==> config.mk <==
export PLATFORM = asap7
export DESIGN_NAME = mag_comparator_flat
export DESIGN_NICKNAME = d
export VERILOG_FILES = /design/src/rtl/mag_comparator_pkg.sv /design/src/rtl/mag_comparator_if.sv /design/src/rtl/mag_compare_core.sv /design/src/rtl/mag_comparator.sv /design/src/flat_wrapper.sv
export SDC_FILE = /design/constraint.sdc
export NUM_CORES = 1
export LEC_CHECK = 0
export ABC_AREA = 1
export BUFFER_PORTS_ARGS = -buffer_cell BUFx3_ASAP7_75t_R
export CAP_MARGIN = 20
export CORE_MARGIN = 1
export CORE_UTILIZATION = 25
export CORNER = BC
export CTS_CLUSTER_DIAMETER = 20
export DETAILED_ROUTE_END_ITERATION = 10
export GPL_ROUTABILITY_DRIVEN = 0
export SETUP_SLACK_MARGIN = 5.0
export SYNTH_ARGS = -nofsm -noshare
export SYNTH_HDL_FRONTEND = slang
export SYNTH_HIERARCHICAL = 1
export SYNTH_MINIMUM_KEEP_SIZE = 0
export SYNTH_SLANG_ARGS = --single-unit
==> constraint.sdc <==
# times in ps, capacitances in fF
create_clock -name clk -period 158 [get_ports clk]
set_clock_uncertainty 20 [all_clocks]
set_input_delay 15.8 -clock clk [delete_from_list [all_inputs] [get_ports clk]]
set_output_delay 15.8 -clock clk [all_outputs]
set_load 10 [all_outputs]
==> src/rtl/mag_comparator_pkg.sv <==
// Shared types for the registered magnitude comparator.
// Holds the compare-result encoding and the default operand width.
package cmp_pkg;
  localparam int DEFAULT_N = 4;

  typedef enum logic [1:0] {CMP_EQ, CMP_LT, CMP_GT} cmp_res_t;
endpackage

==> src/rtl/mag_comparator_if.sv <==
// Operand/result bundle for mag_comparator.
// The master drives operands and reads results; the slave side is the comparator.
interface mag_comparator_if #(parameter int N = cmp_pkg::DEFAULT_N);
  logic [N-1:0] A;
  logic [N-1:0] B;
  logic         in_valid;
  logic         signed_mode;
  logic         A_gt_B;
  logic         A_lt_B;
  logic         A_eq_B;
  logic [N-1:0] max_val;
  logic [N-1:0] min_val;
  logic         out_valid;

  modport master (
    output A, B, in_valid, signed_mode,
    input  A_gt_B, A_lt_B, A_eq_B, max_val, min_val, out_valid
  );

  modport slave (
    input  A, B, in_valid, signed_mode,
    output A_gt_B, A_lt_B, A_eq_B, max_val, min_val, out_valid
  );
endinterface

==> src/rtl/mag_compare_core.sv <==
// Combinational N-bit compare. Signed ordering is obtained by flipping
// both sign bits, which maps two's-complement order onto unsigned order.
module mag_compare_core
  import cmp_pkg::*;
#(
  parameter int N = DEFAULT_N
) (
  input  logic [N-1:0] i_a,
  input  logic [N-1:0] i_b,
  input  logic         i_signed_mode,
  output cmp_res_t     o_res
);
  logic [N-1:0] w_msb_flip;
  logic [N-1:0] w_a;
  logic [N-1:0] w_b;

  always_comb begin
    w_msb_flip        = '0;
    w_msb_flip[N-1]   = i_signed_mode;
  end

  assign w_a = i_a ^ w_msb_flip;
  assign w_b = i_b ^ w_msb_flip;

  always_comb begin
    o_res = CMP_EQ;
    if (w_a < w_b)      o_res = CMP_LT;
    else if (w_a > w_b) o_res = CMP_GT;
  end
endmodule

==> src/rtl/mag_comparator.sv <==
// Registered magnitude comparator: one-cycle latency, one compare per cycle.
// Flags and max/min hold their last values while no fresh input arrives.
module mag_comparator
  import cmp_pkg::*;
#(
  parameter int N = DEFAULT_N
) (
  input  logic clk,
  input  logic rst_n,
  mag_comparator_if.slave bus
);
  cmp_res_t     w_res;
  logic         r_gt;
  logic         r_lt;
  logic         r_eq;
  logic         r_vld;
  logic [N-1:0] r_max;
  logic [N-1:0] r_min;

  mag_compare_core #(.N(N)) u_core (
    .i_a           (bus.A),
    .i_b           (bus.B),
    .i_signed_mode (bus.signed_mode),
    .o_res         (w_res)
  );

  // On equality max takes A and min takes B, so only LT swaps the operands.
  always_ff @(posedge clk or negedge rst_n) begin
    if (!rst_n) begin
      r_gt  <= 1'b0;
      r_lt  <= 1'b0;
      r_eq  <= 1'b0;
      r_vld <= 1'b0;
      r_max <= '0;
      r_min <= '0;
    end else begin
      r_vld <= bus.in_valid;
      if (bus.in_valid) begin
        r_gt  <= (w_res == CMP_GT);
        r_lt  <= (w_res == CMP_LT);
        r_eq  <= (w_res == CMP_EQ);
        r_max <= (w_res == CMP_LT) ? bus.B : bus.A;
        r_min <= (w_res == CMP_LT) ? bus.A : bus.B;
      end
    end
  end

  assign bus.A_gt_B    = r_gt;
  assign bus.A_lt_B    = r_lt;
  assign bus.A_eq_B    = r_eq;
  assign bus.max_val   = r_max;
  assign bus.min_val   = r_min;
  assign bus.out_valid = r_vld;
endmodule

==> src/flat_wrapper.sv <==
// flat-port wrapper written by rule: the top's interface ports become plain ports
module mag_comparator_flat import cmp_pkg::*;
#(
  parameter int N = DEFAULT_N
)
  (clk, rst_n, bus_A, bus_B, bus_in_valid, bus_signed_mode, bus_A_gt_B, bus_A_lt_B, bus_A_eq_B, bus_max_val, bus_min_val, bus_out_valid);
  mag_comparator_if #(.N(N)) bus_i ();
  input  logic clk;
  input  logic rst_n;
  input wire logic [$bits(bus_i.A)-1:0] bus_A;
  input wire logic [$bits(bus_i.B)-1:0] bus_B;
  input wire logic [$bits(bus_i.in_valid)-1:0] bus_in_valid;
  input wire logic [$bits(bus_i.signed_mode)-1:0] bus_signed_mode;
  output wire logic [$bits(bus_i.A_gt_B)-1:0] bus_A_gt_B;
  output wire logic [$bits(bus_i.A_lt_B)-1:0] bus_A_lt_B;
  output wire logic [$bits(bus_i.A_eq_B)-1:0] bus_A_eq_B;
  output wire logic [$bits(bus_i.max_val)-1:0] bus_max_val;
  output wire logic [$bits(bus_i.min_val)-1:0] bus_min_val;
  output wire logic [$bits(bus_i.out_valid)-1:0] bus_out_valid;
  assign bus_i.A = bus_A;
  assign bus_i.B = bus_B;
  assign bus_i.in_valid = bus_in_valid;
  assign bus_i.signed_mode = bus_signed_mode;
  assign bus_A_gt_B = bus_i.A_gt_B;
  assign bus_A_lt_B = bus_i.A_lt_B;
  assign bus_A_eq_B = bus_i.A_eq_B;
  assign bus_max_val = bus_i.max_val;
  assign bus_min_val = bus_i.min_val;
  assign bus_out_valid = bus_i.out_valid;
  mag_comparator #(.N(N)) u_core (.clk(clk), .rst_n(rst_n), .bus(bus_i));
endmodule
==> out/summary.txt, run 1 <==
setup slack, reg-to-reg: 53 ps
flop and latch count out of synthesis: 12
area of the placeable core: 46.66 um^2
vias per cell: 4.767
Root Driver: BUFx2_ASAP7_75t_R
kind of start point of the critical path: input port
sum of net half-perimeters after detailed placement: 198.3 um
via count: 982
total power density per cell area: 24810 nW/um^2
placement-stage cell area: 17.06 um^2
maximum number of pins on one net before global-route repair: 13
number of remaining DRC errors: 0
share of post-route cells with drive strength above 1: 45.51%
setup repair after global routing missed its margin: true
worst slack on hold paths: 1.749 ps
end of the worst register-to-register path: u_core/bus.min_val[1]
path category of the worst min-delay check: input port to flip-flop
final core utilization: 41.28%
Synth Instances: 91
number of placed I/O pins: 24
final instance area: 19.26 um^2
post-synthesis cell type count: 18
Port Buffer Count: 23
leading cell types by total area after synthesis: DFFASRHQNx1_ASAP7_75t_R (37%), AOI21x1_ASAP7_75t_R (16%), NAND2x1_ASAP7_75t_R (9.4%)
Reg2Reg Depth: 3
count of buffers added by post-CTS timing repair for setup: 0
vertical die dimension: 8.969 um
TritonCTS Sinks: 12
first-pass detailed-route iteration total: 1
residual antenna-violating net count after detailed routing: 0
area share of the largest cell type after synthesis: 37.45%
fill cell instance count of the final layout: 240
Syn Std Cell Area: 12.15 um^2
Worst-Margin Slew: 44.48 ps
final routed wire length divided by cell count: 1.175 um
starting utilization of the core area: 26.03%
overall die width: 8.969 um
Setup crit end kind: flip-flop
wire length of the first global-routing pass: 423 um
Die Outline Area: 80.44 um^2
worst setup path endpoint: u_core/bus.max_val[1]
dominant cell type by area after synthesis: DFFASRHQNx1_ASAP7_75t_R
total count of max-transition violations in the final report: 0
total number of placement rows: 25
Peak Freq: 6518 MHz
power after layout: 0.4779 mW
critical path required time: 155 ps
diode insertion count for antenna repair: 0
Final Setup Violations: 0
VDD IR max: 5.541 mV
origin of the worst setup path: bus_B[3]
Num CTS Buffers: 3
post-layout minimum cycle time: 153.4 ps
Clock Latency Late Sink: 30 ps
Max H-tree Level: 1
maximum buffer depth of the clock tree: 2
final-report hold violation count: 0
number of warnings reported in the yosys synthesis log: 34
highest net fanout along the worst path: 6
final period utilization: 97.10%
leakage power summed over all cells: 9.967 nW
first-iteration detailed-routing DRC count: 0
nets: 169
TritonCTS clock tree: built
clock transition at the register clock pins on the worst setup and hold paths after CTS: 17 ps
critical path data arrival time: 150 ps
run status: completed
normalized max-slew margin: 86.10%
sequential share of the synthesized area: 37.45%
start-to-end type of the worst setup path: input port to flip-flop
vias in the first global route: 1011
Max-Cap Viols: 0
GRT Overall Usage: 4.245%
launch point of the worst reg-to-reg path: u_core/bus.min_val[1]
sum of overflow across all layers after global routing: 0
Total Neg Setup Slack: 0 ps
WL final: 242 um
synthesized area divided by synthesized cell count: 0.1335 um^2
growth of design area from synthesis to finish: 58.59%
per-stage QoR:
| step | setup WS [ps] | std cells |
|---|---|---|
| 2_1_floorplan | -15.55 | 102 |
| 4_1_cts | 3.353 | 206 |
| 6_report | 4.582 | 206 |
| 5_1_grt | 1.640 | 206 |
| 3_3_place_gp | -33.04 | 185 |
| 3_5_place_dp | -34.41 | 185 |
per-layer routing:
metal,GRT usage [%],up-vias,wire (um)
M5,2.143,0,14
M7,0,-,0
M2,8.739,523,99
M3,7.869,52,106
M1,-,389,-
M6,0,0,0
M4,2.151,18,22
registers in the layout (all words and copies together), names as in the netlist:
signal                count
u_core/bus.A_eq_B         1
u_core/bus.A_gt_B         1
u_core/bus.A_lt_B         1
u_core/bus.max_val        4
u_core/bus.min_val        4
u_core/bus.out_valid      1
critical path: stages:
cell and delay, ps:
BUFx12f_ASAP7_75t_R 10, XNOR2x1_ASAP7_75t_R 19, NAND2x2_ASAP7_75t_R 15, NOR2x2_ASAP7_75t_R 10
NOR2x2_ASAP7_75t_R 11, NOR2x2_ASAP7_75t_R 10, INVx3_ASAP7_75t_R 9, NAND2x2_ASAP7_75t_R 18
INVx8_ASAP7_75t_R 12, NAND2x1_ASAP7_75t_R 9, AOI21x1_ASAP7_75t_R 9
layout by cell type, fill, tap and decap left out, drive strengths merged:
cell type / netlist / routed
XNOR2: 4 / 4
INV: 18 / 19
NOR2: 16 / 16
AOI21: 17 / 17
TIEHI: 1 / 12
XOR2: 1 / 1
BUF: 2 / 54
AO22: 2 / 2
DFFASRHQN: 12 / 12
NAND2: 16 / 17
AO21: 1 / 1
NOR3: 1 / 1
Yosys cell counts, drive strengths merged:
library cell	n
NOR3	1
NOR2	16
DFFASRHQN	12
TIEHI	1
AO21	1
NAND2	16
INV	18
XNOR2	4
BUF	2
AOI21	17
XOR2	1
AO22	2
where the power goes:
part           internal (mW)  leakage, nW  switching (mW)
Clock                 0.0538        0.283          0.0394
Combinational         0.0894         8.27           0.168
Sequential             0.121         1.42         0.00624
repair_timing:
item | in CTS | in global routing
cloned | 2 | 0
setup endpoints to repair | 9 | 9
endpoints found under the hold margin | 24 | 0
pin swaps | 2 | 6
resized for setup | 3 | 8
hold buffers | 15 | 0
cell families (layout without fill, tap and decap cells):
group / count (synthesis) / in the layout / synth area share, %
AND/OR/NAND/NOR: 33 / 34 / 27.25
AO/OA/AOI/OAI: 20 / 20 / 19.21
buffers and inverters: 20 / 73 / 8.884
flip-flops: 12 / 12 / 37.45
XOR/XNOR: 5 / 5 / 6.843
other: 1 / 12 / 0.3601
cell type report:
| type | instances | area [um^2] | share of cell area [%] |
|---|---|---|---|
| clock buffers | 4 | 0.3937 | 2.044 |
| repair inverters | 1 | 0.08748 | 0.4542 |
| tie cells | 12 | 0.5249 | 2.725 |
| multi-input cells | 59 | 6.736 | 34.97 |
| flip-flops and latches | 12 | 4.549 | 23.62 |
| well taps | 50 | 1.458 | 7.570 |
| repair buffers | 50 | 4.564 | 23.69 |
| inverters | 18 | 0.9477 | 4.921 |
worst min-delay path by stage:
stage / from / to / slack (ps) / depth (start not counted)
floorplan: rst_n / u_core/bus.A_eq_B / -21 / 0
global placement: rst_n / u_core/bus.min_val[3] / 0.3 / 1
detailed placement: rst_n / u_core/bus.min_val[3] / 0.2 / 1
CTS: bus_A[0] / u_core/bus.max_val[0] / 4 / 5
global route: bus_B[3] / u_core/bus.max_val[3] / 1 / 5
finish: bus_B[3] / u_core/bus.max_val[3] / 2 / 5
Note: power is estimated with default switching activity, not from simulation.
==> inputs of run 2 (changes only) <==
--- a/config.mk
+++ b/config.mk
@@ -5,7 +5,6 @@
 export SDC_FILE = /design/constraint.sdc
 export NUM_CORES = 1
 export LEC_CHECK = 0
-export ABC_AREA = 1
 export BUFFER_PORTS_ARGS = -buffer_cell BUFx3_ASAP7_75t_R
 export CAP_MARGIN = 20
 export CORE_MARGIN = 1
==> run 2 against run 1 <==
- sequential share of layout area increased by 2.5 points
- synthesized area increased by 1.9%
- clock power decreased by 36%
- critical endpoint is now u_core/bus.max_val[2]
- hold slack got worse by 1.0 ps
- maximum frequency increased by 1.0%
- power decreased by 21%
- die area increased by 1.5%
- first-iteration DRC count increased by 33
- via count decreased by 7.9%
==> out/summary.txt, run 2 <==
total count of max-transition violations in the final report: 0 (unchanged)
most used cells in the layout excluding fill and tap cells: BUFx3_ASAP7_75t_R (26), INVx1_ASAP7_75t_R (23), DFFASRHQNx1_ASAP7_75t_R (12), TIEHIx1_ASAP7_75t_R (12), BUFx2_ASAP7_75t_R (11) (was BUFx3_ASAP7_75t_R (31), BUFx2_ASAP7_75t_R (18), AOI21x1_ASAP7_75t_R (17), INVx1_ASAP7_75t_R (14), NOR2x1_ASAP7_75t_R (13))
first-iteration detailed-routing DRC count: 33 (was 0)
Synth Instances: 89 (was 91)
WL final: 223 um (was 242 um)
sequential share of the synthesized area: 36.75% (was 37.45%)
most numerous cell in the Yosys netlist: INVx1_ASAP7_75t_R (was AOI21x1_ASAP7_75t_R)
maximum number of pins on one net before global-route repair: 20 (was 13)
post-place setup slack: -26.69 ps (was -34.41 ps)
flop and latch count out of synthesis: 12 (unchanged)
Global Route M4 Usage: 1.302% (was 2.151%)
routing usage on M3: 6.220% (was 7.869%)
switching part of the total: 42.99% (was 44.78%)
slowest library cell on the worst path: AO32x1_ASAP7_75t_R (was XNOR2x1_ASAP7_75t_R)
number of remaining DRC errors: 0 (unchanged)
final routed wire length divided by cell count: 1.193 um (was 1.175 um)
leakage power summed over all cells: 8.989 nW (was 9.967 nW)
Die Outline Area: 81.65 um^2 (was 80.44 um^2)
vias in the first global route: 879 (was 1011)
vertical die dimension: 9.036 um (was 8.969 um)
run status: completed (unchanged)
total power density per cell area: 21640 nW/um^2 (was 24810 nW/um^2)
nets: 151 (was 169)
Syn Std Cell Area: 12.38 um^2 (was 12.15 um^2)
area of the placeable core: 47.02 um^2 (was 46.66 um^2)
sum of overflow across all layers after global routing: 0 (unchanged)
normalized max-slew margin: 86.92% (was 86.10%)
final core utilization: 37.05% (was 41.28%)
via count: 904 (was 982)
worst slack on hold paths: 0.7307 ps (was 1.749 ps)
synthesized area divided by synthesized cell count: 0.1391 um^2 (was 0.1335 um^2)
path category of the worst min-delay check: input port to asynchronous set/reset pin (was input port to flip-flop)
list of most frequent post-synthesis cells: INVx1_ASAP7_75t_R (24), DFFASRHQNx1_ASAP7_75t_R (12), AND4x1_ASAP7_75t_R (8), AOI221x1_ASAP7_75t_R (8), AND2x4_ASAP7_75t_R (7) (was AOI21x1_ASAP7_75t_R (17), INVx1_ASAP7_75t_R (16), NAND2x1_ASAP7_75t_R (13), NOR2x1_ASAP7_75t_R (13), DFFASRHQNx1_ASAP7_75t_R (12))
critical path required time: 152 ps (was 155 ps)
final period utilization: 96.14% (was 97.10%)
Peak Freq: 6583 MHz (was 6518 MHz)
Root Driver: BUFx2_ASAP7_75t_R (unchanged)
Port Buffer Count: 23 (unchanged)
internal power component: 0.2149 mW (was 0.2639 mW)
vias per cell: 4.834 (was 4.767)
setup repair after global routing missed its margin: false (was true)
Non-Filler Instances: 187 (was 206)
maximum buffer depth of the clock tree: 2 (unchanged)
VDD IR max: 2.984 mV (was 5.541 mV)
start-to-end type of the worst setup path: input port to flip-flop (unchanged)
Num CTS Buffers: 3 (unchanged)
area share of the largest cell type after synthesis: 36.75% (was 37.45%)
sum of net half-perimeters after detailed placement: 184.7 um (was 198.3 um)
Crit path largest cell delay: 27 ps (was 19 ps)
fill cell instance count of the final layout: 223 (was 240)
Most Used Layer, Global Route: M2 (unchanged)
net switching power figure: 0.1621 mW (was 0.2140 mW)
Worst Path Buf+Inv: 3 (unchanged)
final-report hold violation count: 0 (unchanged)
M2 Usage GRT: 9.133% (was 8.739%)
Comb power frac: 50.1% (was 53.9%)
highest net fanout along the worst path: 7 (was 6)
leading cell types by total area after synthesis: DFFASRHQNx1_ASAP7_75t_R (37%), AOI221x1_ASAP7_75t_R (13%), INVx1_ASAP7_75t_R (8.5%) (was DFFASRHQNx1_ASAP7_75t_R (37%), AOI21x1_ASAP7_75t_R (16%), NAND2x1_ASAP7_75t_R (9.4%))
Max-Cap Viols: 0 (unchanged)
Setup crit end kind: flip-flop (unchanged)
Final WS setup: 6.104 ps (was 4.582 ps)
Total Neg Setup Slack: 0 ps (unchanged)
dominant cell type by area after synthesis: DFFASRHQNx1_ASAP7_75t_R (unchanged)
Final Setup Violations: 0 (unchanged)
total number of placement rows: 25 (unchanged)
commonest non-fill, non-tap cell in the layout: BUFx3_ASAP7_75t_R (unchanged)
post-layout minimum cycle time: 151.9 ps (was 153.4 ps)
overall die width: 9.036 um (was 8.969 um)
family with the most delay on the worst path: compound AO/OA/AOI/OAI gates (was simple AND/OR/NAND/NOR gates)
wire length of the first global-routing pass: 385 um (was 423 um)
starting utilization of the core area: 26.32% (was 26.03%)
Max H-tree Level: 1 (unchanged)
TritonCTS clock tree: built (unchanged)
predominant post-synthesis flop cell: DFFASRHQNx1_ASAP7_75t_R (unchanged)
kind of start point of the critical path: input port (unchanged)
clock transition at the register clock pins on the worst setup and hold paths after CTS: 14 ps (was 17 ps)
number of warnings reported in the yosys synthesis log: 34 (unchanged)
TritonCTS Sinks: 12 (unchanged)
diode insertion count for antenna repair: 0 (unchanged)
number of cells in the design after placement: 174 (was 185)
sequential group share of total power: 34.1% (was 26.6%)
number of placed I/O pins: 24 (unchanged)
storage element area: 4.549 um^2 (unchanged)
crit path cell chain: BUFx4f > INVx2 > OR3x1 > AO32x1 > OA21x2 > BUFx6f > AND4x1 > AOI221x1 (was BUFx12f > XNOR2x1 > NAND2x2 > NOR2x2 > NOR2x2 > NOR2x2 > INVx3 > NAND2x2 > INVx8 > NAND2x1 > AOI21x1)
area of combinational cells with multiple inputs: 5.876 um^2 (was 6.736 um^2)
share of flip-flops with an asynchronous set or reset after synthesis: 100.0% (unchanged)
Worst-Margin Slew: 41.86 ps (was 44.48 ps)
share of post-route cells with drive strength above 1: 46.72% (was 45.51%)
Clock Latency Late Sink: 29 ps (was 30 ps)
GRT Overall Usage: 3.748% (was 4.245%)
first-pass detailed-route iteration total: 3 (was 1)
power share of the clock group: 15.8% (was 19.5%)
post-synthesis cell type count: 25 (was 18)
critical path data arrival time: 146 ps (was 150 ps)
residual antenna-violating net count after detailed routing: 0 (unchanged)
growth of design area from synthesis to finish: 40.76% (was 58.59%)
-- run 2: worst paths after layout --
kind	start	to	slack, ps	depth (start not counted)
worst max-delay path	bus_B[3]	u_core/bus.max_val[2]	6	8
worst min-delay path	rst_n	u_core/bus.min_val[2]	0.7	4
worst max register to register	u_core/bus.A_lt_B	u_core/bus.A_lt_B	61	2
worst min register to register	u_core/bus.A_gt_B	u_core/bus.A_gt_B	18	1
max in group asynchronous	rst_n	u_core/bus.min_val[1]	107	4
min in group clk	bus_A[1]	u_core/bus.max_val[1]	6	5
-- run 2: area by class of cell --
class / count / area share, %
multi-input combinational: 45 / 33.72
timing repair buffer: 39 / 20.42
tap: 50 / 8.368
sequential: 12 / 26.11
clock buffer: 3 / 1.255
tie: 12 / 3.013
inverter: 26 / 7.113
-- run 2: per-stage QoR --
stage	power [mW]	area [um^2]
3_3_place_gp	0.3067	16.18
5_1_grt	0.3879	17.42
6_report	0.3770	17.42
4_1_cts	0.3699	16.91
2_1_floorplan	0.2668	12.98
3_5_place_dp	0.3082	16.18
-- run 2: timing repair --
action,4_1_cts,5_1_grt
setup endpoints to repair,8,9
endpoints found under the hold margin,17,1
hold buffers,7,1
gates resized for setup,0,4
setup buffers,0,2
pin swaps,1,2
-- run 2: power groups by stage --
stage	Combinational, mW	Clock, mW	Sequential, mW
2_1_floorplan	0.138	0	0.129
3_3_place_gp	0.176	0	0.131
3_5_place_dp	0.178	0	0.131
4_1_cts	0.181	0.0601	0.129
5_1_grt	0.195	0.0632	0.129
6_report	0.189	0.0597	0.128
-- run 2: tightest hold or removal path, stage by stage --
cell	delay (ps)
BUFx2_ASAP7_75t_R	10
BUFx2_ASAP7_75t_R	12
BUFx3_ASAP7_75t_R	11
BUFx2_ASAP7_75t_R	24
-- run 2: cells by family after synthesis --
| logic type | count (synthesis) | synth area share (%) |
|---|---|---|
| AO/OA/AOI/OAI | 15 | 19.55 |
| AND/OR/NAND/NOR | 26 | 23.20 |
| buffers and inverters | 31 | 15.43 |
| XOR/XNOR | 2 | 2.591 |
| flip-flops | 12 | 36.75 |
| adder cells (fa/ha/maj) | 2 | 2.120 |
| other | 1 | 0.3534 |
-- run 2: routing by layer --
metal	vias up	wire length, um
M3	44	92
M4	9	19
M5	0	9
M7	-	0
M6	0	0
M1	375	-
M2	476	102
==> inputs of run 3 (changes only) <==
--- a/config.mk
+++ b/config.mk
@@ -10,6 +10,7 @@
 export CORE_MARGIN = 1
 export CORE_UTILIZATION = 25
 export CORNER = BC
+export CTS_BUF_LIST = BUFx16f_ASAP7_75t_R
 export CTS_CLUSTER_DIAMETER = 20
 export DETAILED_ROUTE_END_ITERATION = 10
 export GPL_ROUTABILITY_DRIVEN = 0
==> run 3 against run 2 <==
- hold slack better by 2.4 ps
- largest cell class unchanged
- setup slack better by 0.75 ps
- critical path type unchanged
- first-iteration DRC count is 6.1% lower
- global-route usage is 0.25 points higher
- sequential power hardly changed
==> out/summary.txt, run 3 (same netlist as run 2, synthesis figures left out) <==
run status: completed (unchanged)
Max-Cap Viols: 0 (unchanged)
via count: 883 (was 904)
first-iteration detailed-routing DRC count: 31 (was 33)
wire length of the first global-routing pass: 403 um (was 385 um)
starting utilization of the core area: 26.32% (unchanged)
maximum number of pins on one net before global-route repair: 20 (unchanged)
number of remaining DRC errors: 0 (unchanged)
WL final: 229 um (was 223 um)
VDD IR max: 4.805 mV (was 2.984 mV)
highest net fanout along the worst path: 6 (was 7)
post-place setup slack: -26.69 ps (unchanged)
clock transition at the register clock pins on the worst setup and hold paths after CTS: 6 ps (was 14 ps)
Setup crit end kind: flip-flop (unchanged)
Final Setup Violations: 0 (unchanged)
first-pass detailed-route iteration total: 2 (was 3)
commonest non-fill, non-tap cell in the layout: BUFx3_ASAP7_75t_R (unchanged)
diode insertion count for antenna repair: 0 (unchanged)
kind of start point of the critical path: input port (unchanged)
number of placed I/O pins: 24 (unchanged)
area of combinational cells with multiple inputs: 5.978 um^2 (was 5.876 um^2)
leakage power summed over all cells: 9.690 nW (was 8.989 nW)
final-report hold violation count: 0 (unchanged)
storage element area: 4.549 um^2 (unchanged)
Num CTS Buffers: 3 (unchanged)
post-layout minimum cycle time: 151.1 ps (was 151.9 ps)
Reg2Reg Depth: 2 (unchanged)
Worst-Margin Slew: 41.61 ps (was 41.86 ps)
total number of placement rows: 25 (unchanged)
growth of design area from synthesis to finish: 45.71% (was 40.76%)
Peak Freq: 6616 MHz (was 6583 MHz)
critical path data arrival time: 144 ps (was 146 ps)
most used cells in the layout excluding fill and tap cells: BUFx3_ASAP7_75t_R (27), INVx1_ASAP7_75t_R (24), DFFASRHQNx1_ASAP7_75t_R (12), TIEHIx1_ASAP7_75t_R (12) (was BUFx3_ASAP7_75t_R (26), INVx1_ASAP7_75t_R (23), DFFASRHQNx1_ASAP7_75t_R (12), TIEHIx1_ASAP7_75t_R (12), BUFx2_ASAP7_75t_R (11))
share of post-route cells with drive strength above 1: 45.99% (was 46.72%)
setup repair after global routing missed its margin: true (was false)
Die Outline Area: 81.65 um^2 (unchanged)
area of the placeable core: 47.02 um^2 (unchanged)
power share of the clock group: 41.4% (was 15.8%)
Port Buffer Count: 23 (unchanged)
overall die width: 9.036 um (unchanged)
nets: 151 (unchanged)
TritonCTS clock tree: built (unchanged)
internal power component: 0.3597 mW (was 0.2149 mW)
final core utilization: 38.36% (was 37.05%)
vias in the first global route: 893 (was 879)
hold depth: 4
sequential group share of total power: 24.1% (was 34.1%)
Max H-tree Level: 1 (unchanged)
net switching power figure: 0.1777 mW (was 0.1621 mW)
vias per cell: 4.722 (was 4.834)
maximum buffer depth of the clock tree: 2 (unchanged)
GRT Overall Usage: 3.995% (was 3.748%)
Clock Latency Late Sink: 27 ps (was 29 ps)
total count of max-transition violations in the final report: 0 (unchanged)
TritonCTS Sinks: 12 (unchanged)
residual antenna-violating net count after detailed routing: 0 (unchanged)
critical path required time: 151 ps (was 152 ps)
Final WS setup: 6.858 ps (was 6.104 ps)
switching part of the total: 33.06% (was 42.99%)
fill cell instance count of the final layout: 231 (was 223)
final period utilization: 95.66% (was 96.14%)
sum of net half-perimeters after detailed placement: 184.7 um (unchanged)
path category of the worst min-delay check: input port to flip-flop (was input port to asynchronous set/reset pin)
start-to-end type of the worst setup path: input port to flip-flop (unchanged)
sum of overflow across all layers after global routing: 0 (unchanged)
power after layout: 0.5374 mW (was 0.3770 mW)
Comb power frac: 34.5% (was 50.1%)
total power density per cell area: 29800 nW/um^2 (was 21640 nW/um^2)
vertical die dimension: 9.036 um (unchanged)
final routed wire length divided by cell count: 1.225 um (was 1.193 um)
Root Driver: BUFx16f_ASAP7_75t_R (was BUFx2_ASAP7_75t_R)
normalized max-slew margin: 87.00% (was 86.92%)
## run 3: cell count changes in the layout (fill, tap and decap cells not counted)
cell,before,now
BUFx16f_ASAP7_75t_R,0,3
BUFx3_ASAP7_75t_R,26,27
OA21x2_ASAP7_75t_R,1,2
BUFx2_ASAP7_75t_R,11,7
BUFx6f_ASAP7_75t_R,4,2
INVx1_ASAP7_75t_R,23,24
## run 3: layer usage
layer / track usage [%] / part of all wire, % / wire, um
M5: 2.181 / 4.4 / 10
M3: 6.501 / 40 / 92
M2: 9.602 / 45 / 103
M7: 0 / 0 / 0
M6: 0 / 0 / 0
M4: 1.510 / 9.6 / 22
## run 3: path summary, 6_finish.rpt
kind	start	end	slack (ps)
min in group asynchronous	rst_n	u_core/bus.A_eq_B	5
hold / removal	bus_A[2]	u_core/bus.max_val[2]	3
hold reg to reg	u_core/bus.A_gt_B	u_core/bus.A_gt_B	19
setup / recovery	bus_B[3]	u_core/bus.A_lt_B	7
max in group asynchronous	rst_n	u_core/bus.min_val[1]	103
setup reg to reg	u_core/bus.A_lt_B	u_core/bus.A_lt_B	62
## run 3: metrics by stage
step                      area [um^2]  setup TNS [ps]  hold WS, ps  cells
after floorplan                 12.98          -13.39       -21.10    100
after global placement          16.18          -244.3       0.2414    174
after detailed placement        16.18          -268.5       0.2739    174
after CTS                       17.80               0        5.129    186
after global routing            18.04               0        3.948    187
final                           18.04               0        3.138    187
## run 3: power groups by stage
stage	clock network (mW)	registers (mW)	logic, mW
after floorplan	0	0.129	0.138
after global placement	0	0.131	0.176
after detailed placement	0	0.131	0.178
after CTS	0.224	0.130	0.184
after global routing	0.228	0.131	0.192
final	0.222	0.129	0.186
## run 3: what timing repair did
action / CTS / global route
setup buffers: 0 / 1
cloned: 2 / 0
pin swaps: 1 / 6
setup endpoints to repair: 8 / 10
hold buffers: 7 / 0
gates resized for setup: 0 / 4
hold endpoints to repair: 17 / 0
## run 3: cell type report
cell class	instances	area share [%]
timing repair buffer	37	18.19
tie	12	2.910
clock buffer	3	5.335
tap	50	8.084
sequential	12	25.22
timing repair inverter	1	0.2425
multi-input combinational	46	33.14
inverter	26	6.871
## run 3: worst max-delay path, stage by stage
cell                 delay (ps)
BUFx4f_ASAP7_75t_R           13
BUFx6f_ASAP7_75t_R           13
AOI21x1_ASAP7_75t_R           7
AO32x1_ASAP7_75t_R           26
BUFx3_ASAP7_75t_R            16
OA21x2_ASAP7_75t_R           21
AND3x1_ASAP7_75t_R           19
AO21x2_ASAP7_75t_R           12
